This design was run with modified .lib files in place of the original ASAP7 PDK's. Gate delays, capacitances and power were changed (see the excerpt below), so these are not the results of the original ASAP7. The PDK's .lef, .gds and wire RC files are unchanged.

File: src/rtl/bus_arb_pkg.sv
// -----------------------------------------------------------------------------
// bus_pkg
// Shared types and constants for the bus_arb two-port arbiter.
//   bus_state_t     : arbiter FSM states (IDLE, BUSY, DONE)
//   bus_port_t      : requester identity (PORT_I = fetch, PORT_D = data)
//   FUNCT3_W        : RV32I word access size, used for every fetch
//   TIMEOUT_DEFAULT : default watchdog limit in BUSY cycles
// -----------------------------------------------------------------------------
package bus_pkg;

    typedef enum logic [1:0] {
        IDLE = 2'd0,
        BUSY = 2'd1,
        DONE = 2'd2
    } bus_state_t;

    typedef enum logic {
        PORT_I = 1'b0,
        PORT_D = 1'b1
    } bus_port_t;

    localparam logic [2:0] FUNCT3_W        = 3'b010;
    localparam int         TIMEOUT_DEFAULT = 255;

endpackage

File: src/rtl/bus_arb_pick.sv
// -----------------------------------------------------------------------------
// arb_pick
// Combinational winner select for bus_arb.
// Configuration macro: BUS_ARB_RR_EN
//   defined   : round-robin, on a tie the port not granted last wins
//   undefined : fixed priority, data over fetch (no last-grant input)
// Ports:
//   last_data_i  in  1  last grant went to the data port (RR build only)
//   fetch_req_i  in  1  fetch request
//   data_req_i   in  1  data request
//   pick_data_o  out 1  1 = data port wins, 0 = fetch port wins
// -----------------------------------------------------------------------------
module arb_pick
    import bus_pkg::*;
(
`ifdef BUS_ARB_RR_EN
    input  logic last_data_i,
`endif
    input  logic fetch_req_i,
    input  logic data_req_i,
    output logic pick_data_o
);

`ifdef BUS_ARB_RR_EN
    always_comb begin
        pick_data_o = data_req_i;
        // On a tie, hand the bus to whichever port did not have it last.
        if (fetch_req_i && data_req_i) begin
            pick_data_o = (bus_port_t'(last_data_i) == PORT_I);
        end
    end
`else
    always_comb begin
        // Data always wins a tie; with a single request the requester wins.
        pick_data_o = data_req_i;
        if (!data_req_i && fetch_req_i) begin
            pick_data_o = 1'b0;
        end
    end
`endif

endmodule

File: src/rtl/bus_arb.sv
// -----------------------------------------------------------------------------
// bus_arb
// Shares one single-port memory/MMIO bus between the fetch path and the
// load/store path. One request is latched at a time, the shared bus is driven
// until the memory answers or the watchdog expires, and the response is
// returned to the winning port as a one-cycle ack.
// Configuration macro: BUS_ARB_RR_EN (round-robin tie break; default is fixed
// priority with data over fetch).
// Parameters:
//   TIMEOUT  max BUSY cycles before a forced error completion (1..65535)
//   CNT_W    watchdog counter width
// Ports:
//   clk, rst                    clock, async active-high reset
//   i_req, i_addr               fetch request / word address
//   i_ack, i_rdata              fetch completion pulse / data
//   d_req, d_we, d_funct3       data request / store / RV32I size+sign
//   d_addr, d_wdata             data address / store data
//   d_ack, d_rdata              data completion pulse / load data
//   bus_err                     ack came from a watchdog timeout
//   m_req, m_we, m_funct3       shared bus request / write / size
//   m_addr, m_wdata             shared bus address / write data
//   m_rdata, m_ready            memory read data / completion
//   stall                       core stall, outstanding unacked request
// -----------------------------------------------------------------------------
module bus_arb
    import bus_pkg::*;
#(
    parameter int TIMEOUT = TIMEOUT_DEFAULT,
    parameter int CNT_W   = $clog2(TIMEOUT + 1)
) (
    input  logic        clk,
    input  logic        rst,
    input  logic        i_req,
    input  logic [31:0] i_addr,
    output logic        i_ack,
    output logic [31:0] i_rdata,
    input  logic        d_req,
    input  logic        d_we,
    input  logic [2:0]  d_funct3,
    input  logic [31:0] d_addr,
    input  logic [31:0] d_wdata,
    output logic        d_ack,
    output logic [31:0] d_rdata,
    output logic        bus_err,
    output logic        m_req,
    output logic        m_we,
    output logic [2:0]  m_funct3,
    output logic [31:0] m_addr,
    output logic [31:0] m_wdata,
    input  logic [31:0] m_rdata,
    input  logic        m_ready,
    output logic        stall
);

    localparam logic [CNT_W-1:0] CNT_LAST = CNT_W'(TIMEOUT - 1);

    bus_state_t       state_q, state_d;
    logic [CNT_W-1:0] cnt_q, cnt_d;
    bus_port_t        port_q, port_d;

    logic             m_req_q, m_req_d;
    logic             m_we_q, m_we_d;
    logic [2:0]       m_funct3_q, m_funct3_d;
    logic [31:0]      m_addr_q, m_addr_d;
    logic [31:0]      m_wdata_q, m_wdata_d;

    logic             i_ack_q, i_ack_d;
    logic             d_ack_q, d_ack_d;
    logic             bus_err_q, bus_err_d;
    logic [31:0]      i_rdata_q, i_rdata_d;
    logic [31:0]      d_rdata_q, d_rdata_d;

    logic             pick_data;
    logic             any_req;
    logic             finish;
    logic [31:0]      rsp_data;

`ifdef BUS_ARB_RR_EN
    bus_port_t        last_q, last_d;
`endif

    arb_pick u_pick (
`ifdef BUS_ARB_RR_EN
        .last_data_i (last_q == PORT_D),
`endif
        .fetch_req_i (i_req),
        .data_req_i  (d_req),
        .pick_data_o (pick_data)
    );

    assign any_req = i_req | d_req;
    // m_ready takes precedence over a watchdog expiry in the same cycle.
    assign finish   = m_ready || (cnt_q == CNT_LAST);
    assign rsp_data = m_ready ? m_rdata : 32'h0;

    always_comb begin
        state_d    = state_q;
        cnt_d      = cnt_q;
        port_d     = port_q;
        m_req_d    = m_req_q;
        m_we_d     = m_we_q;
        m_funct3_d = m_funct3_q;
        m_addr_d   = m_addr_q;
        m_wdata_d  = m_wdata_q;
        i_ack_d    = 1'b0;
        d_ack_d    = 1'b0;
        bus_err_d  = 1'b0;
        i_rdata_d  = i_rdata_q;
        d_rdata_d  = d_rdata_q;
`ifdef BUS_ARB_RR_EN
        last_d     = last_q;
`endif

        case (state_q)
            IDLE: begin
                if (any_req) begin
                    state_d = BUSY;
                    m_req_d = 1'b1;
                    cnt_d   = '0;
                    if (pick_data) begin
                        port_d     = PORT_D;
                        m_we_d     = d_we;
                        m_funct3_d = d_funct3;
                        m_addr_d   = d_addr;
                        m_wdata_d  = d_wdata;
                    end else begin
                        // Fetches are always word reads.
                        port_d     = PORT_I;
                        m_we_d     = 1'b0;
                        m_funct3_d = FUNCT3_W;
                        m_addr_d   = i_addr;
                        m_wdata_d  = 32'h0;
                    end
`ifdef BUS_ARB_RR_EN
                    last_d = pick_data ? PORT_D : PORT_I;
`endif
                end
            end

            BUSY: begin
                if (finish) begin
                    state_d   = DONE;
                    m_req_d   = 1'b0;
                    bus_err_d = ~m_ready;
                    if (port_q == PORT_D) begin
                        d_ack_d   = 1'b1;
                        d_rdata_d = rsp_data;
                    end else begin
                        i_ack_d   = 1'b1;
                        i_rdata_d = rsp_data;
                    end
                end else begin
                    cnt_d = cnt_q + CNT_W'(1);
                end
            end

            DONE: begin
                // Ack pulse is visible in this state; always pass through IDLE.
                state_d = IDLE;
            end

            default: begin
                state_d = IDLE;
                m_req_d = 1'b0;
            end
        endcase
    end

    always_ff @(posedge clk or posedge rst) begin
        if (rst) begin
            state_q    <= IDLE;
            cnt_q      <= '0;
            port_q     <= PORT_I;
            m_req_q    <= 1'b0;
            m_we_q     <= 1'b0;
            m_funct3_q <= 3'b000;
            m_addr_q   <= 32'h0;
            m_wdata_q  <= 32'h0;
            i_ack_q    <= 1'b0;
            d_ack_q    <= 1'b0;
            bus_err_q  <= 1'b0;
            i_rdata_q  <= 32'h0;
            d_rdata_q  <= 32'h0;
        end else begin
            state_q    <= state_d;
            cnt_q      <= cnt_d;
            port_q     <= port_d;
            m_req_q    <= m_req_d;
            m_we_q     <= m_we_d;
            m_funct3_q <= m_funct3_d;
            m_addr_q   <= m_addr_d;
            m_wdata_q  <= m_wdata_d;
            i_ack_q    <= i_ack_d;
            d_ack_q    <= d_ack_d;
            bus_err_q  <= bus_err_d;
            i_rdata_q  <= i_rdata_d;
            d_rdata_q  <= d_rdata_d;
        end
    end

`ifdef BUS_ARB_RR_EN
    always_ff @(posedge clk or posedge rst) begin
        if (rst) begin
            last_q <= PORT_I;
        end else begin
            last_q <= last_d;
        end
    end
`endif

    assign m_req    = m_req_q;
    assign m_we     = m_we_q;
    assign m_funct3 = m_funct3_q;
    assign m_addr   = m_addr_q;
    assign m_wdata  = m_wdata_q;
    assign i_ack    = i_ack_q;
    assign d_ack    = d_ack_q;
    assign bus_err  = bus_err_q;
    assign i_rdata  = i_rdata_q;
    assign d_rdata  = d_rdata_q;

    assign stall = (i_req & ~i_ack) | (d_req & ~d_ack);

endmodule
File: config.mk
export PLATFORM = asap7
export DESIGN_NAME = bus_arb
export DESIGN_NICKNAME = d
export VERILOG_FILES = /design/src/rtl/bus_arb_pkg.sv /design/src/rtl/bus_arb_pick.sv /design/src/rtl/bus_arb.sv
export SDC_FILE = /design/constraint.sdc
export NUM_CORES = 1
export LEC_CHECK = 0
export BC_NLDM_LIB_FILES = /design/modified/asap7sc7p5t_AO_RVT_FF_nldm_211120.lib /design/modified/asap7sc7p5t_INVBUF_RVT_FF_nldm_220122.lib /design/modified/asap7sc7p5t_OA_RVT_FF_nldm_211120.lib /design/modified/asap7sc7p5t_SIMPLE_RVT_FF_nldm_211120.lib /design/modified/asap7sc7p5t_SEQ_RVT_FF_nldm_220123.lib
export BUFFER_PORTS_ARGS = -buffer_cell BUFx2_ASAP7_75t_R
export CAP_MARGIN = 15
export CORE_MARGIN = 2.5
export CORE_UTILIZATION = 53
export CORNER = BC
export CTS_BUF_LIST = BUFx4_ASAP7_75t_R BUFx8_ASAP7_75t_R
export DETAILED_ROUTE_END_ITERATION = 8
export PLACE_DENSITY = 0.84
export SYNTH_ARGS = -nofsm -noshare
export SYNTH_HDL_FRONTEND = slang
export SYNTH_HIERARCHICAL = 1
export SYNTH_MINIMUM_KEEP_SIZE = 0
export SYNTH_SLANG_ARGS = --single-unit
File: constraint.sdc
# times in ps, capacitances in fF
create_clock -name clk -period 410 [get_ports clk]
set_input_delay 82 -clock clk [delete_from_list [all_inputs] [get_ports clk]]
set_output_delay 82 -clock clk [all_outputs]
set_load 2 [all_outputs]
File: asap7_excerpts/config.mk
# Excerpt of asap7/config.mk
# A value set with ?= is a default, which the design's own settings replace.
export DONT_USE_CELLS          = *x1p*_ASAP7* *xp*_ASAP7*
export DONT_USE_CELLS          += SDF* ICG*
export IO_PLACER_H             ?= M4
export IO_PLACER_V             ?= M5
export MIN_ROUTING_LAYER       ?= M2
export MIN_CLK_ROUTING_LAYER   ?= M4
export MAX_ROUTING_LAYER       ?= M7
File: asap7_excerpts/tech.lef
# Excerpt of asap7/lef/asap7_tech_1x_201209.lef
LAYER M2
  TYPE ROUTING ;
  DIRECTION HORIZONTAL ;
  WIDTH 0.018 ;
  PITCH 0.045 0.036 ;
END M2
LAYER M3
  TYPE ROUTING ;
  DIRECTION VERTICAL ;
  PITCH 0.036 ;
  WIDTH 0.018 ;
END M3
LAYER M4
  TYPE ROUTING ;
  DIRECTION HORIZONTAL ;
  PITCH 0.048 ;
  WIDTH 0.024 ;
END M4
LAYER M5
  TYPE ROUTING ;
  DIRECTION VERTICAL ;
  PITCH 0.048 ;
  WIDTH 0.024 ;
END M5
LAYER M6
  TYPE ROUTING ;
  DIRECTION HORIZONTAL ;
  PITCH 0.064 ;
  WIDTH 0.032 ;
END M6
LAYER M7
  TYPE ROUTING ;
  DIRECTION VERTICAL ;
  PITCH 0.064 ;
  WIDTH 0.032 ;
  TYPE ROUTING ;
  DIRECTION VERTICAL ;
END M7
# Excerpt of asap7/lef/asap7sc7p5t_28_R_1x_220121a.lef
SITE asap7sc7p5t
  CLASS CORE ;
  SIZE 0.054 BY 0.270 ;
END asap7sc7p5t
File: asap7_excerpts/setRC.tcl
# Excerpt of asap7/setRC.tcl
# kohm/um and fF/um, for estimates until the routed wires are extracted.
set_layer_rc -layer M2 -resistance 4.62311E-02 -capacitance 1.84542E-01
set_layer_rc -layer M3 -resistance 3.63251E-02 -capacitance 1.53955E-01
set_layer_rc -layer M4 -resistance 2.03083E-02 -capacitance 1.89434E-01
set_layer_rc -layer M5 -resistance 1.93005E-02 -capacitance 1.71593E-01
set_layer_rc -layer M6 -resistance 1.18619E-02 -capacitance 1.76146E-01
set_layer_rc -layer M7 -resistance 1.25311E-02 -capacitance 1.47030E-01
set_wire_rc -signal -resistance 3.23151E-02 -capacitance 1.73323E-01
set_wire_rc -clock -resistance 5.13971E-02 -capacitance 1.44549E-01
File: asap7_excerpts/modified/cells.lib
/* modified .lib: these are not the original PDK's values */
/* An excerpt, not the whole library; the values are the modified ones that the flow read. Cells:
   for some kinds of gate, the type with the most total area after synthesis (run 1). Some cells of
   the worst setup path after synthesis (run 1) are included. Some of that path's arcs have their
   delay table, with only the index points near the path's slews and loads. Of an arc's conditions,
   only those that set its delay on the path are kept. Further tables are examples, with their first
   few index points only. Units and nominal conditions, the same in each file, are given once. Other
   cells, attributes and tables are omitted. */
/* /design/modified/asap7sc7p5t_AO_RVT_FF_nldm_211120.lib (modified) */
library (asap7sc7p5t_AO_RVT_FF_nldm_211120) {
  delay_model : table_lookup;
  capacitive_load_unit (1,ff);
  leakage_power_unit : "1pW";
  time_unit : "1ps";
  voltage_unit : "1V";
  nom_voltage : 0.77;
  lu_table_template (delay_template_7x7_x1) {
    variable_1 : input_net_transition;
    variable_2 : total_output_net_capacitance;
  }
  power_lut_template (power_template_7x7_x1) {
    variable_1 : input_transition_time;
    variable_2 : total_output_net_capacitance;
  }
  cell (AO221x1_ASAP7_75t_R) {
    area : 0.1458;
    leakage_power () {
      value : 61.3309;
    }
    pin (Y) {
      direction : output;
      function : "(A1 * A2) + (B1 * B2) + (C)";
      timing () {
        related_pin : "A2";
        timing_sense : positive_unate;
        timing_type : combinational;
        when : "(A1 * B1 * !B2 * !C)";
        cell_fall (delay_template_7x7_x1) {
          index_1 ("10, 20, 40");
          index_2 ("0.72, 1.44, 2.88");
          values ( \
            "33.2055, 37.0652, 43.4561", \
            "35.9233, 39.7788, 46.1613", \
            "40.1566, 44.0656, 50.5796" \
          );
        }
      }
      internal_power () {
        related_pin : "C";
        when : "(!A1 * !A2 * !B1 * !B2)";
        rise_power (power_template_7x7_x1) {
          index_1 ("5, 10, 20");
          index_2 ("0.72, 1.44, 2.88");
          values ( \
            "0.0755625, 0.0785894, 0.0819523", \
            "0.0733458, 0.0762311, 0.0788773", \
            "0.0710376, 0.0723259, 0.0750855" \
          );
        }
      }
    }
    pin (A1) {
      direction : input;
      capacitance : 0.466714;
    }
    pin (A2) {
      direction : input;
      capacitance : 0.436289;
    }
    pin (B1) {
      direction : input;
      capacitance : 0.507687;
    }
    pin (B2) {
      direction : input;
      capacitance : 0.478452;
    }
    pin (C) {
      direction : input;
      capacitance : 0.475627;
    }
  }
}
/* /design/modified/asap7sc7p5t_INVBUF_RVT_FF_nldm_220122.lib (modified) */
library (asap7sc7p5t_INVBUF_RVT_FF_nldm_211120) {
  lu_table_template (delay_template_7x7_x1) {
    variable_1 : input_net_transition;
    variable_2 : total_output_net_capacitance;
  }
  power_lut_template (power_template_7x7_x1) {
    variable_1 : input_transition_time;
    variable_2 : total_output_net_capacitance;
  }
  cell (BUFx2_ASAP7_75t_R) {
    area : 0.0729;
    leakage_power () {
      value : 64.3642;
    }
    pin (Y) {
      direction : output;
      function : "A";
    }
    pin (A) {
      direction : input;
      capacitance : 0.530879;
    }
  }
  cell (BUFx6f_ASAP7_75t_R) {
    area : 0.1458;
    pin (Y) {
      direction : output;
      function : "A";
      timing () {
        related_pin : "A";
        timing_sense : positive_unate;
        timing_type : combinational;
        cell_fall (delay_template_7x7_x1) {
          index_1 ("5, 10, 20");
          index_2 ("2.88, 5.76, 11.52, 23.04");
          values ( \
            "17.9596, 20.4712, 24.6919, 32.1792", \
            "20.5823, 23.0755, 27.3273, 34.7995", \
            "25.3185, 27.8504, 32.0243, 39.4924" \
          );
        }
      }
    }
    pin (A) {
      direction : input;
      capacitance : 1.22651;
    }
  }
  cell (INVx1_ASAP7_75t_R) {
    area : 0.04374;
    leakage_power () {
      value : 19.8959;
    }
    pin (Y) {
      direction : output;
      function : "!A";
      timing () {
        related_pin : "A";
        timing_sense : negative_unate;
        timing_type : combinational;
        cell_rise (delay_template_7x7_x1) {
          index_1 ("5, 10");
          index_2 ("0.72, 1.44, 2.88");
          values ( \
            "5.66287, 7.81609, 12.0325", \
            "7.27438, 9.64965, 13.847" \
          );
        }
      }
      internal_power () {
        related_pin : "A";
        rise_power (power_template_7x7_x1) {
          index_1 ("5, 10, 20");
          index_2 ("0.72, 1.44, 2.88");
          values ( \
            "0.088985, 0.0916463, 0.09383", \
            "0.0856773, 0.087279, 0.0889", \
            "0.0868327, 0.0874585, 0.0879806" \
          );
        }
      }
    }
    pin (A) {
      direction : input;
      capacitance : 0.55381;
    }
  }
}
/* /design/modified/asap7sc7p5t_OA_RVT_FF_nldm_211120.lib (modified) */
library (asap7sc7p5t_OA_RVT_FF_nldm_211120) {
  lu_table_template (delay_template_7x7_x1) {
    variable_1 : input_net_transition;
    variable_2 : total_output_net_capacitance;
  }
  cell (OA211x2_ASAP7_75t_R) {
    area : 0.11664;
    leakage_power () {
      value : 54.935;
    }
    pin (Y) {
      direction : output;
      function : "(A1 * B * C) + (A2 * B * C)";
      timing () {
        related_pin : "A1";
        timing_sense : positive_unate;
        timing_type : combinational;
        cell_rise (delay_template_7x7_x1) {
          index_1 ("5, 10, 20");
          index_2 ("1.44, 2.88");
          values ( \
            "28.2641, 32.4755", \
            "30.3369, 34.4085", \
            "34.3277, 38.4982" \
          );
        }
      }
    }
    pin (A1) {
      direction : input;
      capacitance : 0.411286;
    }
    pin (A2) {
      direction : input;
      capacitance : 0.433518;
    }
    pin (B) {
      direction : input;
      capacitance : 0.332133;
    }
    pin (C) {
      direction : input;
      capacitance : 0.339918;
    }
  }
}
/* /design/modified/asap7sc7p5t_SIMPLE_RVT_FF_nldm_211120.lib (modified) */
library (asap7sc7p5t_SIMPLE_RVT_FF_nldm_250407) {
  lu_table_template (delay_template_7x7) {
    variable_1 : input_net_transition;
    variable_2 : total_output_net_capacitance;
  }
  cell (AND2x4_ASAP7_75t_R) {
    area : 0.1458;
    pin (Y) {
      direction : output;
      function : "(A * B)";
      timing () {
        related_pin : "B";
        timing_sense : positive_unate;
        timing_type : combinational;
        cell_fall (delay_template_7x7) {
          index_1 ("20, 40");
          index_2 ("2.88, 5.76");
          values ( \
            "27.0961, 30.3993", \
            "34.0413, 37.5248" \
          );
        }
      }
    }
    pin (A) {
      direction : input;
      capacitance : 1.02674;
    }
    pin (B) {
      direction : input;
      capacitance : 0.989443;
    }
  }
  cell (AND3x1_ASAP7_75t_R) {
    area : 0.08748;
    cell_leakage_power : 47.0721;
    leakage_power () {
      value : 47.0721;
    }
    pin (Y) {
      direction : output;
      function : "(A * B * C)";
    }
    pin (A) {
      direction : input;
      capacitance : 0.594523;
    }
    pin (B) {
      direction : input;
      capacitance : 0.557327;
    }
    pin (C) {
      direction : input;
      capacitance : 0.587329;
    }
  }
  cell (NAND2x1_ASAP7_75t_R) {
    area : 0.08748;
    cell_leakage_power : 50.3857;
    leakage_power () {
      value : 50.3857;
    }
    pin (Y) {
      direction : output;
      function : "(!A) + (!B)";
      timing () {
        related_pin : "A";
        timing_sense : negative_unate;
        timing_type : combinational;
        cell_rise (delay_template_7x7) {
          index_1 ("5, 10");
          index_2 ("0.72, 1.44");
          values ( \
            "12.7957, 16.0994", \
            "15.5001, 18.8235" \
          );
        }
      }
    }
    pin (A) {
      direction : input;
      capacitance : 1.11135;
    }
    pin (B) {
      direction : input;
      capacitance : 1.11297;
    }
  }
  cell (NOR2x1_ASAP7_75t_R) {
    area : 0.08748;
    cell_leakage_power : 37.157;
    leakage_power () {
      value : 37.157;
    }
    pin (Y) {
      direction : output;
      function : "(!A * !B)";
      timing () {
        related_pin : "A";
        timing_sense : negative_unate;
        timing_type : combinational;
        cell_rise (delay_template_7x7) {
          index_1 ("5, 10");
          index_2 ("0.72, 1.44");
          values ( \
            "8.85511, 11.3205", \
            "10.4457, 12.9898" \
          );
        }
      }
    }
    pin (A) {
      direction : input;
      capacitance : 1.05676;
    }
    pin (B) {
      direction : input;
      capacitance : 1.07106;
    }
  }
  cell (OR3x1_ASAP7_75t_R) {
    area : 0.08748;
    cell_leakage_power : 33.4911;
    leakage_power () {
      value : 33.4911;
    }
    pin (Y) {
      direction : output;
      function : "(A) + (B) + (C)";
    }
    pin (A) {
      direction : input;
      capacitance : 0.588326;
    }
    pin (B) {
      direction : input;
      capacitance : 0.551868;
    }
    pin (C) {
      direction : input;
      capacitance : 0.581641;
    }
  }
  cell (OR5x1_ASAP7_75t_R) {
    area : 0.11664;
    pin (Y) {
      direction : output;
      function : "(A) + (B) + (C) + (D) + (E)";
      timing () {
        related_pin : "E";
        timing_sense : positive_unate;
        timing_type : combinational;
        cell_fall (delay_template_7x7) {
          index_1 ("20, 40");
          index_2 ("2.88, 5.76");
          values ( \
            "57.7089, 69.329", \
            "60.9939, 72.6573" \
          );
        }
      }
    }
    pin (A) {
      direction : input;
      capacitance : 0.510606;
    }
    pin (B) {
      direction : input;
      capacitance : 0.47023;
    }
    pin (C) {
      direction : input;
      capacitance : 0.468427;
    }
    pin (D) {
      direction : input;
      capacitance : 0.468792;
    }
    pin (E) {
      direction : input;
      capacitance : 0.505484;
    }
  }
  cell (TIEHIx1_ASAP7_75t_R) {
    area : 0.04374;
    cell_leakage_power : 0.657283;
    leakage_power () {
      value : 0.657283;
    }
    pin (H) {
      direction : output;
      function : "1";
    }
  }
}
/* /design/modified/asap7sc7p5t_SEQ_RVT_FF_nldm_220123.lib (modified) */
library (asap7sc7p5t_SEQ_RVT_FF_nldm_220123) {
  lu_table_template (delay_template_7x7) {
    variable_1 : input_net_transition;
    variable_2 : total_output_net_capacitance;
  }
  power_lut_template (passive_power_template_7x1) {
    variable_1 : input_transition_time;
  }
  cell (DFFASRHQNx1_ASAP7_75t_R) {
    area : 0.37908;
    leakage_power () {
      value : 146.817;
    }
    pin (QN) {
      direction : output;
      function : "IQN";
      timing () {
        related_pin : "CLK";
        timing_sense : non_unate;
        timing_type : rising_edge;
        cell_fall (delay_template_7x7) {
          index_1 ("5, 10");
          index_2 ("1.44, 2.88, 5.76");
          values ( \
            "54.9994, 63.589, 76.6903", \
            "57.0899, 65.6805, 78.7779" \
          );
        }
      }
    }
    pin (CLK) {
      direction : input;
      capacitance : 0.52831;
      internal_power () {
        when : "(!D * !RESETN * !SETN * !QN)";
        rise_power (passive_power_template_7x1) {
          index_1 ("5, 10");
          values ( \
            "0.264255, 0.260431" \
          );
        }
      }
    }
    pin (D) {
      direction : input;
      capacitance : 0.6546;
    }
    pin (RESETN) {
      direction : input;
      capacitance : 0.843054;
    }
    pin (SETN) {
      direction : input;
      capacitance : 1.22268;
    }
    ff (IQN,IQNN) {
      clear : "!SETN";
      clocked_on : "CLK";
      next_state : "!D";
      preset : "!RESETN";
    }
  }
}
Results with the modified .lib:
# --- Use of the excerpt's cells after synthesis (run 1) ---
synth_cells_by_type:
  columns: ["cell", "n", "area_um2"]
  rows:
  - ["DFFASRHQNx1", 147, 55.725]
  - ["AO221x1", 64, 9.331]
  - ["INVx1", 180, 7.873]
  - ["NOR2x1", 69, 6.036]
  - ["OA211x2", 34, 3.966]
  - ["AND3x1", 44, 3.849]
  - ["BUFx2", 48, 3.499]
  - ["NAND2x1", 38, 3.324]
  - ["BUFx6f", 4, 0.583]
  - ["OR3x1", 5, 0.437]
  - ["OR5x1", 2, 0.233]
  - ["AND2x4", 1, 0.146]
  - ["TIEHIx1", 1, 0.044]
  - ["types not in the excerpt (10)", 93, 9.710]
  - ["total", 730, 104.757]

# --- Cell delays on the worst setup path before layout (run 1) ---
# OpenSTA, ideal clock, no wires.
synth_launch:
  kind: "reg2reg"
  launch_clk_at_ps: 0.0
synth_arcs:
  columns: ["cell", "arc", "edge_in_out", "input_slew_ps", "fanout", "load_cap_fF", "cell_delay_ps", "out_arrival_ps"]
  rows:
  - ["DFFASRHQNx1", "CLK -> QN", "rise -> fall", 0.0, 6, 3.78, 65.6, 65.6]
  - ["OR4x1", "B -> Y", "fall -> fall", 42.3, 3, 2.88, 53.1, 118.7]
  - ["OR5x1", "E -> Y", "fall -> fall", 29.2, 5, 3.68, 62.5, 181.2]
  - ["AND2x4", "B -> Y", "fall -> fall", 36.7, 4, 2.81, 32.8, 214.0]
  - ["BUFx6f", "A -> Y", "fall -> fall", 11.9, 10, 6.72, 24.7, 238.7]
  - ["BUFx6f", "A -> Y", "fall -> fall", 14.2, 10, 4.36, 23.8, 262.5]
  - ["AO221x1", "A2 -> Y", "fall -> fall", 11.2, 1, 0.65, 33.2, 295.7]
synth_capture:
  t_arrival_ps: 295.7
  t_required_ps: 400.5
  setup_slack_ps: 104.8

Results with the modified .lib:
==> metrics.md, run 1 <==
| Metric | Value |
|---|---|
| Fraction of layout cells with a size suffix above 1 | 32.2% |
| Post-route cell area | 137 um2 |
| Static Leak | 46.7 nW |
| Synth warn | 33 |
| Outcome | finished, final reports clean |
| Syn Area/Cell | 0.144 um2 |
| Vias | 8,319 |
| Initial Util | 54.4% |
| DRT iter0 DRCs | 283 |
| Drt wl/cell | 2.29 um |
| Mapped Cells | 730 |
| Worst-Margin Slew | approximately 180 ps |
| R2R depth | 4 |
| Synth area leader | DFFASRHQNx1 |
| Area Growth Syn to Fin | 30.5% |
| GRT Overall Usage | 9.26% |
| Layout Nets | roughly 1,300 |
| Worst Setup SP | cnt_q[1] |
| Final wirelength | 2.86 mm |
| Die area | about 360 um2 |
| Vias in the first global route | 7,716 |
| Worst R2R Start | cnt_q[1] |
| Sequential share of the synthesized area | 53.2% |
| Hpwl dp | 2.27 mm |
| DRC Markers | 0 |
| Detail Route Antenna Nets | 0 |
| IO Count | 274 |
| CP Data Arrival Time | roughly 430 ps |
| # clock sinks | 147 |
| # fillers | just over 1,000 |
| CTS Buf Count | 17 |
| Die height | between 15 and 20 um |
| Die Wd | between 15 and 20 um |
| Longest Clk Path Bufs | 2 |
| CTS H-Tree Depth | 4 |
| Slew Limit Headroom | 45.1% |
| Flop2flop setup slack | between 60 and 70 ps |
| Async set or reset register ratio after synthesis | 100% |
| Critical path peak fanout | 67 |
| Placer congestion estimate | 0.549 |
| Worst setup EP type | flip-flop |
| Cell variety after synth | 23 |
| Crit path depth | 4 |
| Final hold viol count | 0 |
| Largest net degree at the start of global routing | 68 |
| Share of the synthesized area in the top cell type | 53.2% |
| Crit-path cells | OR4x1 -> OR5x1 -> AND2x4 -> AO221x1 |
| Top cells by area, synth | DFFASRHQNx1 53%, AO221x1 8.9%, INVx1 7.5% |
| Worst Hold Class | in -> reg |
| GR Overflow Total | 0 |
| Total power | 2.34 mW |
| First-pass GRT wire length | 4.24 mm |
| Root buffer cell | BUFx4 |
| RSZ-0062 raised after global routing | no |
| Max_cap viols | 0 |
| PwrDens | 17,100 nW/um2 |
| Commonest cells post-synth | 180 x INVx1, 147 x DFFASRHQNx1, 69 x NOR2x1 |
| Fmax | 2900 MHz |
| Final setup viols | 0 |
| Critical Path RT | 494 ps |
| RR Endpoint | i_rdata[22] |
| Kind of critical path | reg -> reg |
| Post-synth top flop | DFFASRHQNx1 |
| Worst stage delay on the critical path | 75 ps |
| Reg clk slew, reported paths | 23 ps |
| TritonCTS clock tree | done |
| Core Region | 193 um2 |
| Count leader, synth | INVx1 |
| Cell area after synthesis | 105 um2 |
| CP Launch Type | flip-flop |
| Placed standard-cell area | 132 um2 |
| CP Buf/Inv Count | 0 |
| Skew-Pair Late Insertion Delay | 91 ps |
| Setup crit end | i_rdata[22] |
| #FFs+latches synth | 147 |
| Critical path's slowest cell | DFFASRHQNx1 |
| Setup TNS | 0 ps |
| Count of pins over their slew limit | 0 |
| Placement Rows | between 50 and 60 |
| Ant. Diodes | 0 |
| CP top delay family | simple AND/OR/NAND/NOR gates |
| Port buffer count | ~270 |
| Crit share post-route | 84.2% |
| VDD IR max | 5.27 mV |
| Min Tclk post-route | 345 ps |
| Post-DR vias/cell | 6.67 |
| First drt pass iteration count | 4 |
| Post-route clock skew | 4.86 ps |
metal layers:
layer / wire [um] / track usage, % / up-vias / part of all wire [%]
M6: 0 / 0 / 0 / 0
M7: 0 / 0 / - / 0
M4: 524 / 7.41 / 163 / 18
M5: 264 / 5.24 / 0 / 9.2
M1: - / - / 3037 / -
M3: 1180 / 15.9 / 734 / 41
M2: 885 / 17.8 / 4385 / 31
state kept, by name (all words and copies together), names as in the netlist, 2 cells and up:
register and cells:
state_q 2, cnt_q 8, m_wdata 32, m_funct3 3
d_rdata 32, i_rdata 32, m_addr 32
layout by cell type (no fill, tap or decap), types with 2 or more instances in the layout:
master	count
AND2x2	3
AND3x1	42
AND3x2	2
AO21x1	43
AO221x1	64
AOI21x1	34
BUFx2	273
BUFx3	11
BUFx4	2
BUFx6f	6
BUFx8	16
DFFASRHQNx1	147
INVx1	179
INVx3	4
INVx4	3
INVx6	3
INVx8	2
NAND2x1	38
NOR2x1	69
NOR3x1	3
OA211x2	34
OA21x2	4
OR3x1	4
OR4x1	2
OR5x1	2
TIEHIx1	147
cell type report:
cell class | count | area [um2] | share of cell area [%]
inverter | 180 | 7.90 | 5.78
clock inverter | 14 | 1.90 | 1.39
timing repair buffer | 290 | 21.7 | 15.9
tap | 102 | 2.97 | 2.18
clock buffer | 18 | 3.00 | 2.20
sequential | 147 | 55.7 | 40.8
multi-input combinational | 350 | 37.1 | 27.1
tie | 147 | 6.43 | 4.70
per-stage QoR:
| step | cells | util [%] | setup WS, ps | hold slack [ps] |
|---|---|---|---|---|
| floorplan | 876 | - | 22.3 | 53.4 |
| global placement | 1215 | 68.4 | 94.2 | 55.0 |
| detailed placement | 1215 | 68.4 | 89.4 | 55.3 |
| CTS | 1247 | 71.0 | 86.1 | 6.35 |
| global route | 1248 | 71.0 | 66.2 | 7.14 |
| finish | 1248 | 71.0 | 64.6 | 12.5 |
power by group:
part | switching (mW) | leakage, nW | internal [mW]
Combinational | 0.700 | 30.5 | 0.386
Sequential | 0.158 | 13.5 | 0.719
Clock | 0.232 | 2.67 | 0.148
Total | 1.09 | 46.7 | 1.25
cell families (layout without fill, tap and decap cells):
family                 after synthesis  count (layout)  share of synthesized area (%)
flip-flops                         147             147                           53.2
AND/OR/NAND/NOR                    169             169                           14.5
buffers and inverters              232             502                           11.4
AO/OA/AOI/OAI                      181             181                           20.8
other                                1             147                         0.0418
what timing repair did:
item | CTS | global route
resized for setup | 0 | 0
hold buffers | 0 | 1
setup buffers | 0 | 0
hold endpoints to repair | 0 | 4
how the worst min path moves through the flow:
stage	from	endpoint	cells after the start
floorplan	m_addr[0]	m_addr[0]	1
global placement	m_addr[14]	m_addr[14]	1
detailed placement	m_addr[17]	m_addr[17]	1
CTS	rst	d_rdata[22]	2
global route	m_rdata[24]	d_rdata[24]	2
finish	m_rdata[24]	d_rdata[24]	2
Note: power is estimated with default switching activity, not from simulation.
==> inputs of run 2 (changes only) <==
--- a/config.mk
+++ b/config.mk
@@ -5,15 +5,16 @@
 export SDC_FILE = /design/constraint.sdc
 export NUM_CORES = 1
 export LEC_CHECK = 0
+export ABC_AREA = 1
 export BC_NLDM_LIB_FILES = /design/modified/asap7sc7p5t_AO_RVT_FF_nldm_211120.lib /design/modified/asap7sc7p5t_INVBUF_RVT_FF_nldm_220122.lib /design/modified/asap7sc7p5t_OA_RVT_FF_nldm_211120.lib /design/modified/asap7sc7p5t_SIMPLE_RVT_FF_nldm_211120.lib /design/modified/asap7sc7p5t_SEQ_RVT_FF_nldm_220123.lib
 export BUFFER_PORTS_ARGS = -buffer_cell BUFx2_ASAP7_75t_R
 export CAP_MARGIN = 15
 export CORE_MARGIN = 2.5
-export CORE_UTILIZATION = 53
+export CORE_UTILIZATION = 55
 export CORNER = BC
 export CTS_BUF_LIST = BUFx4_ASAP7_75t_R BUFx8_ASAP7_75t_R
 export DETAILED_ROUTE_END_ITERATION = 8
-export PLACE_DENSITY = 0.84
+export PLACE_DENSITY = 0.85
 export SYNTH_ARGS = -nofsm -noshare
 export SYNTH_HDL_FRONTEND = slang
 export SYNTH_HIERARCHICAL = 1
==> constraint.sdc (replaced) <==
# times in ps, capacitances in fF
create_clock -name clk -period 320 [get_ports clk]
set_input_delay 64 -clock clk [delete_from_list [all_inputs] [get_ports clk]]
set_output_delay 64 -clock clk [all_outputs]
set_load 2 [all_outputs]
Results with the modified .lib:
==> run 2 against run 1 <==
Compared with the run above:
- global-route usage shrank 0.16 points
- clock power grew 32%
- combinational power grew 72%
- sequential power grew 24%
- synthesized cell count grew 15%
- synthesized area grew 19%
- clock skew grew 2.0 ps
- non-clock buffer count grew 53
- worst hold slack lost 8.5 ps
- first-iteration DRC count shrank 28%
- largest power group unchanged
==> metrics.md, run 2 <==
| Metric | Value |
|---|---|
| Outcome | finished, final reports clean (unchanged) |
| PwrDens | 21,600 nW/um2 (was 17,100 nW/um2) |
| Final hold viol count | 0 (unchanged) |
| Final setup viols | 0 (unchanged) |
| Initial Util | 57.1% (was 54.4%) |
| Ant. Diodes | 0 (unchanged) |
| WHS | 3.93 ps (was 12.5 ps) |
| Port buffer count | 273 (unchanged) |
| Skew-Pair Late Insertion Delay | 94 ps (was 91 ps) |
| Total power | 3.47 mW (was 2.34 mW) |
| Commonest cells post-synth | 156 x INVx1, 147 x DFFASRHQNx1, 131 x NOR2x1 (was 180 x INVx1, 147 x DFFASRHQNx1, 69 x NOR2x1) |
| Most frequent cells in the layout | 311 x BUFx2, 153 x INVx1, 147 x DFFASRHQNx1, 147 x TIEHIx1, 131 x NOR2x1 (was 273 x BUFx2, 179 x INVx1, 147 x DFFASRHQNx1, 147 x TIEHIx1, 69 x NOR2x1) |
| Hpwl dp | 2.43 mm (was 2.27 mm) |
| CP Data Arrival Time | 383 ps (was 429 ps) |
| # clock sinks | 147 (unchanged) |
| Final wirelength | 3.04 mm (was 2.86 mm) |
| Crit share post-route | 96.8% (was 84.2%) |
| Critical Path RT | 394 ps (was 494 ps) |
| Area of the multi-input gates | 55.8 um2 (was 37.1 um2) |
| Reg clk slew, reported paths | 24 ps (was 23 ps) |
| Post-synth top flop | DFFASRHQNx1 (unchanged) |
| Worst Hold Class | in -> reg (unchanged) |
| CTS Buf Count | 17 (unchanged) |
| Core Region | 218 um2 (was 193 um2) |
| Worst-Margin Slew | 230 ps (was 176 ps) |
| Synth warn | 33 (unchanged) |
| Die height | 20.0 um (was 19.1 um) |
| Synth area leader | DFFASRHQNx1 (unchanged) |
| Post-route cell area | 161 um2 (was 137 um2) |
| Critical path peak fanout | 106 (was 67) |
| Placed insts | 1,349 (was 1,215) |
| RSZ-0062 raised after global routing | no (unchanged) |
| Static Leak | 58.3 nW (was 46.7 nW) |
| CP Launch Type | flip-flop (unchanged) |
| Post-DR vias/cell | 6.11 (was 6.67) |
| Kind of critical path | reg -> reg (unchanged) |
| Fraction of layout cells with a size suffix above 1 | 42.3% (was 32.2%) |
| Count leader, synth | INVx1 (unchanged) |
| Post-route clock skew | 6.84 ps (was 4.86 ps) |
| Flop2flop setup slack | 10 ps (was 65 ps) |
| Count of pins over their slew limit | 0 (unchanged) |
| Max_cap viols | 0 (unchanged) |
| Syn Area/Cell | 0.148 um2 (was 0.144 um2) |
| Die area | 402 um2 (was 363 um2) |
| Pre-CTS WS | 15.2 ps (was 89.4 ps) |
| Detail Route Antenna Nets | 0 (unchanged) |
| Critical path's slowest cell | DFFASRHQNx1 (unchanged) |
| Commonest non-fill, non-tap cell in the layout | BUFx2 (unchanged) |
| Drt wl/cell | 2.14 um (was 2.29 um) |
| Cell variety after synth | 25 (was 23) |
| Longest Clk Path Bufs | 2 (unchanged) |
| Vias | 8,673 (was 8,319) |
| TritonCTS clock tree | done (unchanged) |
| Slew Limit Headroom | 28.0% (was 45.1%) |
| Root buffer cell | BUFx4 (unchanged) |
| Worst R2R Start | state_q[0] (was cnt_q[1]) |
| Die Wd | 20.0 um (was 19.1 um) |
| Final setup margin | 10.3 ps (was 64.6 ps) |
| GRT Overall Usage | 9.10% (was 9.26%) |
| First-pass GRT wire length | 4.69 mm (was 4.24 mm) |
| Area Growth Syn to Fin | 29.1% (was 30.5%) |
| GR Overflow Total | 0 (unchanged) |
| RR Endpoint | m_wdata[22] (was i_rdata[22]) |
| # fillers | 1,058 (was 1,013) |
| Layout Nets | 1,435 (was 1,270) |
| Mapped Cells | 840 (was 730) |
| Min-delay src | d_funct3[1] (was m_rdata[24]) |
| Min Tclk post-route | 310 ps (was 345 ps) |
| DRT iter0 DRCs | 205 (was 283) |
| Placed standard-cell area | 152 um2 (was 132 um2) |
| DRC Markers | 0 (unchanged) |
| Worst setup EP type | flip-flop (unchanged) |
| CTS H-Tree Depth | 4 (unchanged) |
| Sequential share of the synthesized area | 44.8% (was 53.2%) |
| Worst hold stages | 4 (was 2) |
| Placer congestion estimate | 0.548 (was 0.549) |
| #FFs+latches synth | 147 (unchanged) |
| Cell area after synthesis | 124 um2 (was 105 um2) |
| Share of the synthesized area in the top cell type | 44.8% (was 53.2%) |
| Fmax | 3230 MHz (was 2900 MHz) |
| Vias in the first global route | 8,261 (was 7,716) |
| Post-CTS Setup Bufs | 0 (unchanged) |
| Register area | 55.7 um2 (unchanged) |
| Async set or reset register ratio after synthesis | 100% (unchanged) |
| Crit-path cells | AND3x4 -> BUFx24 -> NOR2x1 -> AO21x1 (was OR4x1 -> OR5x1 -> AND2x4 -> AO221x1) |
| Fin util | 73.7% (was 71.0%) |
| Worst hold path endpoint | m_funct3[1] (was d_rdata[24]) |
| Top cells by area, synth | DFFASRHQNx1 45%, NOR2x2 9.7%, NOR2x1 9.2% (was DFFASRHQNx1 53%, AO221x1 8.9%, INVx1 7.5%) |
| Setup TNS | 0 ps (unchanged) |
| First drt pass iteration count | 4 (unchanged) |
| Placement Rows | 54 (was 51) |
| VDD IR max | 7.88 mV (was 5.27 mV) |
| Largest net degree at the start of global routing | 107 (was 68) |
| IO Count | 274 (unchanged) |
| Worst stage delay on the critical path | 72 ps (was 75 ps) |
| Post-route non-filler standard cell count | 1,419 (was 1,248) |
| R2R depth | 4 (unchanged) |
## run 2: changes by cell type after synthesis, moves of 20 or more
cell     before  now
NOR2x1       69  131
NAND2x1      38    4
NOR3x1        3   48
AND3x1       44    2
AO21x1       43  102
INVx1       180  156
AOI21x1      34    4
OA211x2      34    0
AO221x1      64    0
NOR3x2        0   20
AND2x2        3   67
NOR2x2        0   83
## run 2: cell families after synthesis
family / after synthesis / share of synthesized area [%]
compound gates: 127 / 9.54
buf+inv: 208 / 10.5
flops: 147 / 44.8
other cells: 1 / 0.0351
simple gates: 357 / 35.2
## run 2: area by class of cell
cell class / count / area share, %
clock inverter: 15 / 1.70
inverter: 158 / 4.36
timing repair buffer: 343 / 16.8
sequential: 147 / 34.7
tie: 147 / 4.00
clock buffer: 17 / 1.81
tap: 108 / 1.96
multi-input combinational: 484 / 34.7
## run 2: worst max-delay path: cells and delay by family (launching register included)
family                 cells  cell delay (ps)
AO/OA/AOI/OAI              1               29
buffers and inverters      1               41
flip-flops                 1               72
AND/OR/NAND/NOR            2               80
## run 2: layer usage
layer	vias to the layer above	wire length (um)	global-route usage, %
M7	-	0	0
M3	679	1350	16.7
M1	3275	-	-
M4	140	501	5.68
M5	0	187	3.79
M2	4579	994	18.9
M6	0	0	0
## run 2: what timing repair did
item,4_1_cts,5_1_grt
endpoints found under the setup margin,0,4
hold endpoints to repair,78,3
resized for setup,0,2
hold buffers,37,1
## run 2: worst max path at each step
| stage | end | cells after the start | startpoint | slack (ps) |
|---|---|---|---|---|
| finish | m_wdata[22] | 4 | state_q[0] | 10 |
| global route | d_rdata[3] | 8 | cnt_q[6] | 0.9 |
| CTS | cnt_q[2] | 8 | state_q[0] | 11 |
| detailed placement | i_rdata[22] | 8 | cnt_q[6] | 15 |
| global placement | i_rdata[19] | 8 | cnt_q[6] | 21 |
| floorplan | d_rdata[28] | 9 | cnt_q[5] | 14 |
## run 2: report_power, final
part / switching [mW] / internal, mW / total, mW
Combinational: 1.29 / 0.586 / 1.88
Clock: 0.310 / 0.191 / 0.501
Sequential: 0.169 / 0.919 / 1.09
Total: 1.77 / 1.69 / 3.47
==> inputs of run 3 (changes only) <==
--- a/config.mk
+++ b/config.mk
@@ -6,15 +6,15 @@
 export NUM_CORES = 1
 export LEC_CHECK = 0
 export ABC_AREA = 1
+export ABC_CLOCK_PERIOD_IN_PS = 320
 export BC_NLDM_LIB_FILES = /design/modified/asap7sc7p5t_AO_RVT_FF_nldm_211120.lib /design/modified/asap7sc7p5t_INVBUF_RVT_FF_nldm_220122.lib /design/modified/asap7sc7p5t_OA_RVT_FF_nldm_211120.lib /design/modified/asap7sc7p5t_SIMPLE_RVT_FF_nldm_211120.lib /design/modified/asap7sc7p5t_SEQ_RVT_FF_nldm_220123.lib
 export BUFFER_PORTS_ARGS = -buffer_cell BUFx2_ASAP7_75t_R
 export CAP_MARGIN = 15
-export CORE_MARGIN = 2.5
-export CORE_UTILIZATION = 55
+export CORE_UTILIZATION = 50
 export CORNER = BC
 export CTS_BUF_LIST = BUFx4_ASAP7_75t_R BUFx8_ASAP7_75t_R
 export DETAILED_ROUTE_END_ITERATION = 8
-export PLACE_DENSITY = 0.85
+export PLACE_DENSITY = 0.79
 export SYNTH_ARGS = -nofsm -noshare
 export SYNTH_HDL_FRONTEND = slang
 export SYNTH_HIERARCHICAL = 1
Results with the modified .lib:
==> run 3 against run 2 <==
Compared with the run above:
- flip-flop and latch count unchanged
- clock power down 6.8%
- cell area down 0.17%
- largest cell class unchanged
- clock skew down 1.7 ps
- first-iteration DRC count down 29%
- critical path depth up 5
- die area down 21%
- clock-buffer cell count up 1
- total power down 1.6%
- sequential power about the same
- critical endpoint is now d_rdata[2]
==> metrics.md, run 3 (synthesized netlist as in run 2, its figures left out) <==
| Metric | Value |
|---|---|
| # fillers | 1,233 (was 1,058) |
| RSZ-0062 raised after global routing | no (unchanged) |
| Placer congestion estimate | 0.556 (was 0.548) |
| Reg clk slew, reported paths | 21 ps (was 24 ps) |
| DRT iter0 DRCs | 146 (was 205) |
| Kind of critical path | reg -> reg (unchanged) |
| Setup crit end | d_rdata[2] (was m_wdata[22]) |
| Root buffer cell | BUFx4 (unchanged) |
| Clock power share | 13.7% (was 14.5%) |
| Detail Route Antenna Nets | 0 (unchanged) |
| Drt wl/cell | 1.82 um (was 2.14 um) |
| Ant. Diodes | 0 (unchanged) |
| Post-route clock skew | 5.18 ps (was 6.84 ps) |
| Pre-CTS WS | -3.70 ps (was 15.2 ps) |
| Die Wd | 17.8 um (was 20.0 um) |
| Layout Nets | 1,445 (was 1,435) |
| First-pass GRT wire length | 4.20 mm (was 4.69 mm) |
| Static Leak | 58.6 nW (was 58.3 nW) |
| Fraction of layout cells with a size suffix above 1 | 42.6% (was 42.3%) |
| Int Power | 1.69 mW (about the same) |
| Critical Path RT | 394 ps (about the same) |
| Placed insts | 1,366 (was 1,349) |
| Final wirelength | 2.62 mm (was 3.04 mm) |
| Most frequent cells in the layout | 310 x BUFx2, 154 x INVx1, 147 x DFFASRHQNx1, 147 x TIEHIx1, 131 x NOR2x1 (was 311 x BUFx2, 153 x INVx1, 147 x DFFASRHQNx1, 147 x TIEHIx1, 131 x NOR2x1) |
| Die height | 17.8 um (was 20.0 um) |
| Final setup margin | 12.8 ps (was 10.3 ps) |
| Setup TNS | 0 ps (unchanged) |
| Post-route cell area | 160 um2 (was 161 um2) |
| Final hold viol count | 0 (unchanged) |
| Skew-Pair Late Insertion Delay | 91 ps (was 94 ps) |
| CP Data Arrival Time | 381 ps (was 383 ps) |
| RR Endpoint | d_rdata[2] (was m_wdata[22]) |
| Post-DR vias/cell | 5.96 (was 6.11) |
| Vias in the first global route | 8,292 (was 8,261) |
| Vias | 8,562 (was 8,673) |
| Post-route non-filler standard cell count | 1,436 (was 1,419) |
| Slew Limit Headroom | 56.4% (was 28.0%) |
| Crit share post-route | 96.0% (was 96.8%) |
| Hpwl dp | 2.03 mm (was 2.43 mm) |
| Final setup viols | 0 (unchanged) |
| Worst Setup SP | cnt_q[6] (was state_q[0]) |
| Flop2flop setup slack | 13 ps (was 10 ps) |
| Logic pwr share | 54.5% (was 54.2%) |
| Core Region | 246 um2 (was 218 um2) |
| Area of the multi-input gates | 55.8 um2 (unchanged) |
| CTS Buf Count | 17 (unchanged) |
| Area Growth Syn to Fin | 28.9% (was 29.1%) |
| # clock sinks | 147 (unchanged) |
| R2R depth | 9 (was 4) |
| NetSw | 1.72 mW (was 1.77 mW) |
| Largest net degree at the start of global routing | 48 (was 107) |
| Placed standard-cell area | 153 um2 (was 152 um2) |
| First drt pass iteration count | 3 (was 4) |
| CTS H-Tree Depth | 4 (unchanged) |
| Sw Share | 50.6% (was 51.1%) |
| Outcome | finished, final reports clean (unchanged) |
| TritonCTS clock tree | done (unchanged) |
| CP Launch Type | flip-flop (unchanged) |
| Placement Rows | 58 (was 54) |
| Die area | 316 um2 (was 402 um2) |
| Critical path peak fanout | 13 (was 106) |
| Port buffer count | 273 (unchanged) |
| Min Tclk post-route | 307 ps (was 310 ps) |
| VDD IR max | 6.43 mV (was 7.88 mV) |
| DRC Markers | 0 (unchanged) |
| Fmax | 3260 MHz (was 3230 MHz) |
| PwrDens | 21,300 nW/um2 (was 21,600 nW/um2) |
| GR Overflow Total | 0 (unchanged) |
| Max_cap viols | 0 (unchanged) |
| Worst-Margin Slew | 139 ps (was 230 ps) |
| Worst setup EP type | flip-flop (unchanged) |
| Fin util | 65.2% (was 73.7%) |
| Min-delay src | d_funct3[1] (unchanged) |
| Commonest non-fill, non-tap cell in the layout | BUFx2 (unchanged) |
| Initial Util | 50.6% (was 57.1%) |
| Register area | 55.7 um2 (unchanged) |
| IO Count | 274 (unchanged) |
| Longest Clk Path Bufs | 2 (unchanged) |
| Count of pins over their slew limit | 0 (unchanged) |
| Seq pwr share | 31.8% (was 31.4%) |
| Worst Hold Class | in -> reg (unchanged) |
| Worst R2R Start | cnt_q[6] (was state_q[0]) |
| GRT Overall Usage | 10.1% (was 9.10%) |
## run 3: cell count changes in the layout (fill, tap and decap cells not counted), sizes merged
cell and change:
INV +2, CKINVDC -4, BUF +11
## run 3: layout make-up
| cell class | instances | share of cell area (%) |
|---|---|---|
| Inverter | 158 | 4.36 |
| Timing Repair Buffer | 353 | 17.2 |
| Tie cell | 147 | 4.01 |
| Clock buffer | 18 | 1.87 |
| Multi-Input combinational cell | 484 | 34.8 |
| Sequential cell | 147 | 34.7 |
| Tap cell | 116 | 2.11 |
| Clock inverter | 13 | 0.918 |
## run 3: what timing repair did
| item | CTS | global route |
|---|---|---|
| gates resized for setup | 0 | 0 |
| setup buffers | 2 | 0 |
| hold buffers | 37 | 0 |
| hold endpoints to repair | 67 | 0 |
| endpoints found under the setup margin | 32 | 0 |
## run 3: how the worst min path moves through the flow
stage             endpoint  slack, ps  cells past startpoint
2_1_floorplan        m_req         50                      1
3_3_place_gp         m_req         52                      1
3_5_place_dp         m_req         54                      1
4_1_cts        m_funct3[1]          5                      4
5_1_grt        m_wdata[15]          3                      3
6_report       m_funct3[1]          7                      4
## run 3: worst max-delay path, cell delays in order (launching register included)
cell and delay (ps):
DFFASRHQNx1 73, NOR2x2 20, NAND2x2 23, NOR2x1 17
OAI21x1 21, BUFx6f 30, BUFx6f 24, BUFx6f 36
NOR3x1 21, NOR2x1 15
## run 3: power by group through the flow
| stage | Sequential, mW | Combinational (mW) | Clock [mW] |
|---|---|---|---|
| after floorplan | 1.08 | 1.43 | 0 |
| after global placement | 1.09 | 1.83 | 0 |
| after detailed placement | 1.10 | 1.85 | 0 |
| after CTS | 1.09 | 1.87 | 0.474 |
| after global routing | 1.10 | 1.96 | 0.495 |
| final | 1.08 | 1.86 | 0.467 |
## run 3: stage by stage
step	hold slack [ps]	power (mW)
2_1_floorplan	50.1	2.51
3_3_place_gp	52.0	2.93
3_5_place_dp	53.8	2.96
4_1_cts	4.66	3.43
5_1_grt	2.81	3.56
6_report	6.72	3.41
## run 3: per-layer routing
layer	vias up	routed length (um)	global-route usage, %
M1	3292	-	-
M2	4530	949	23.8
M3	625	1260	19.9
M4	115	337	3.90
M5	0	75	2.31
M6	0	0	0
M7	-	0	0
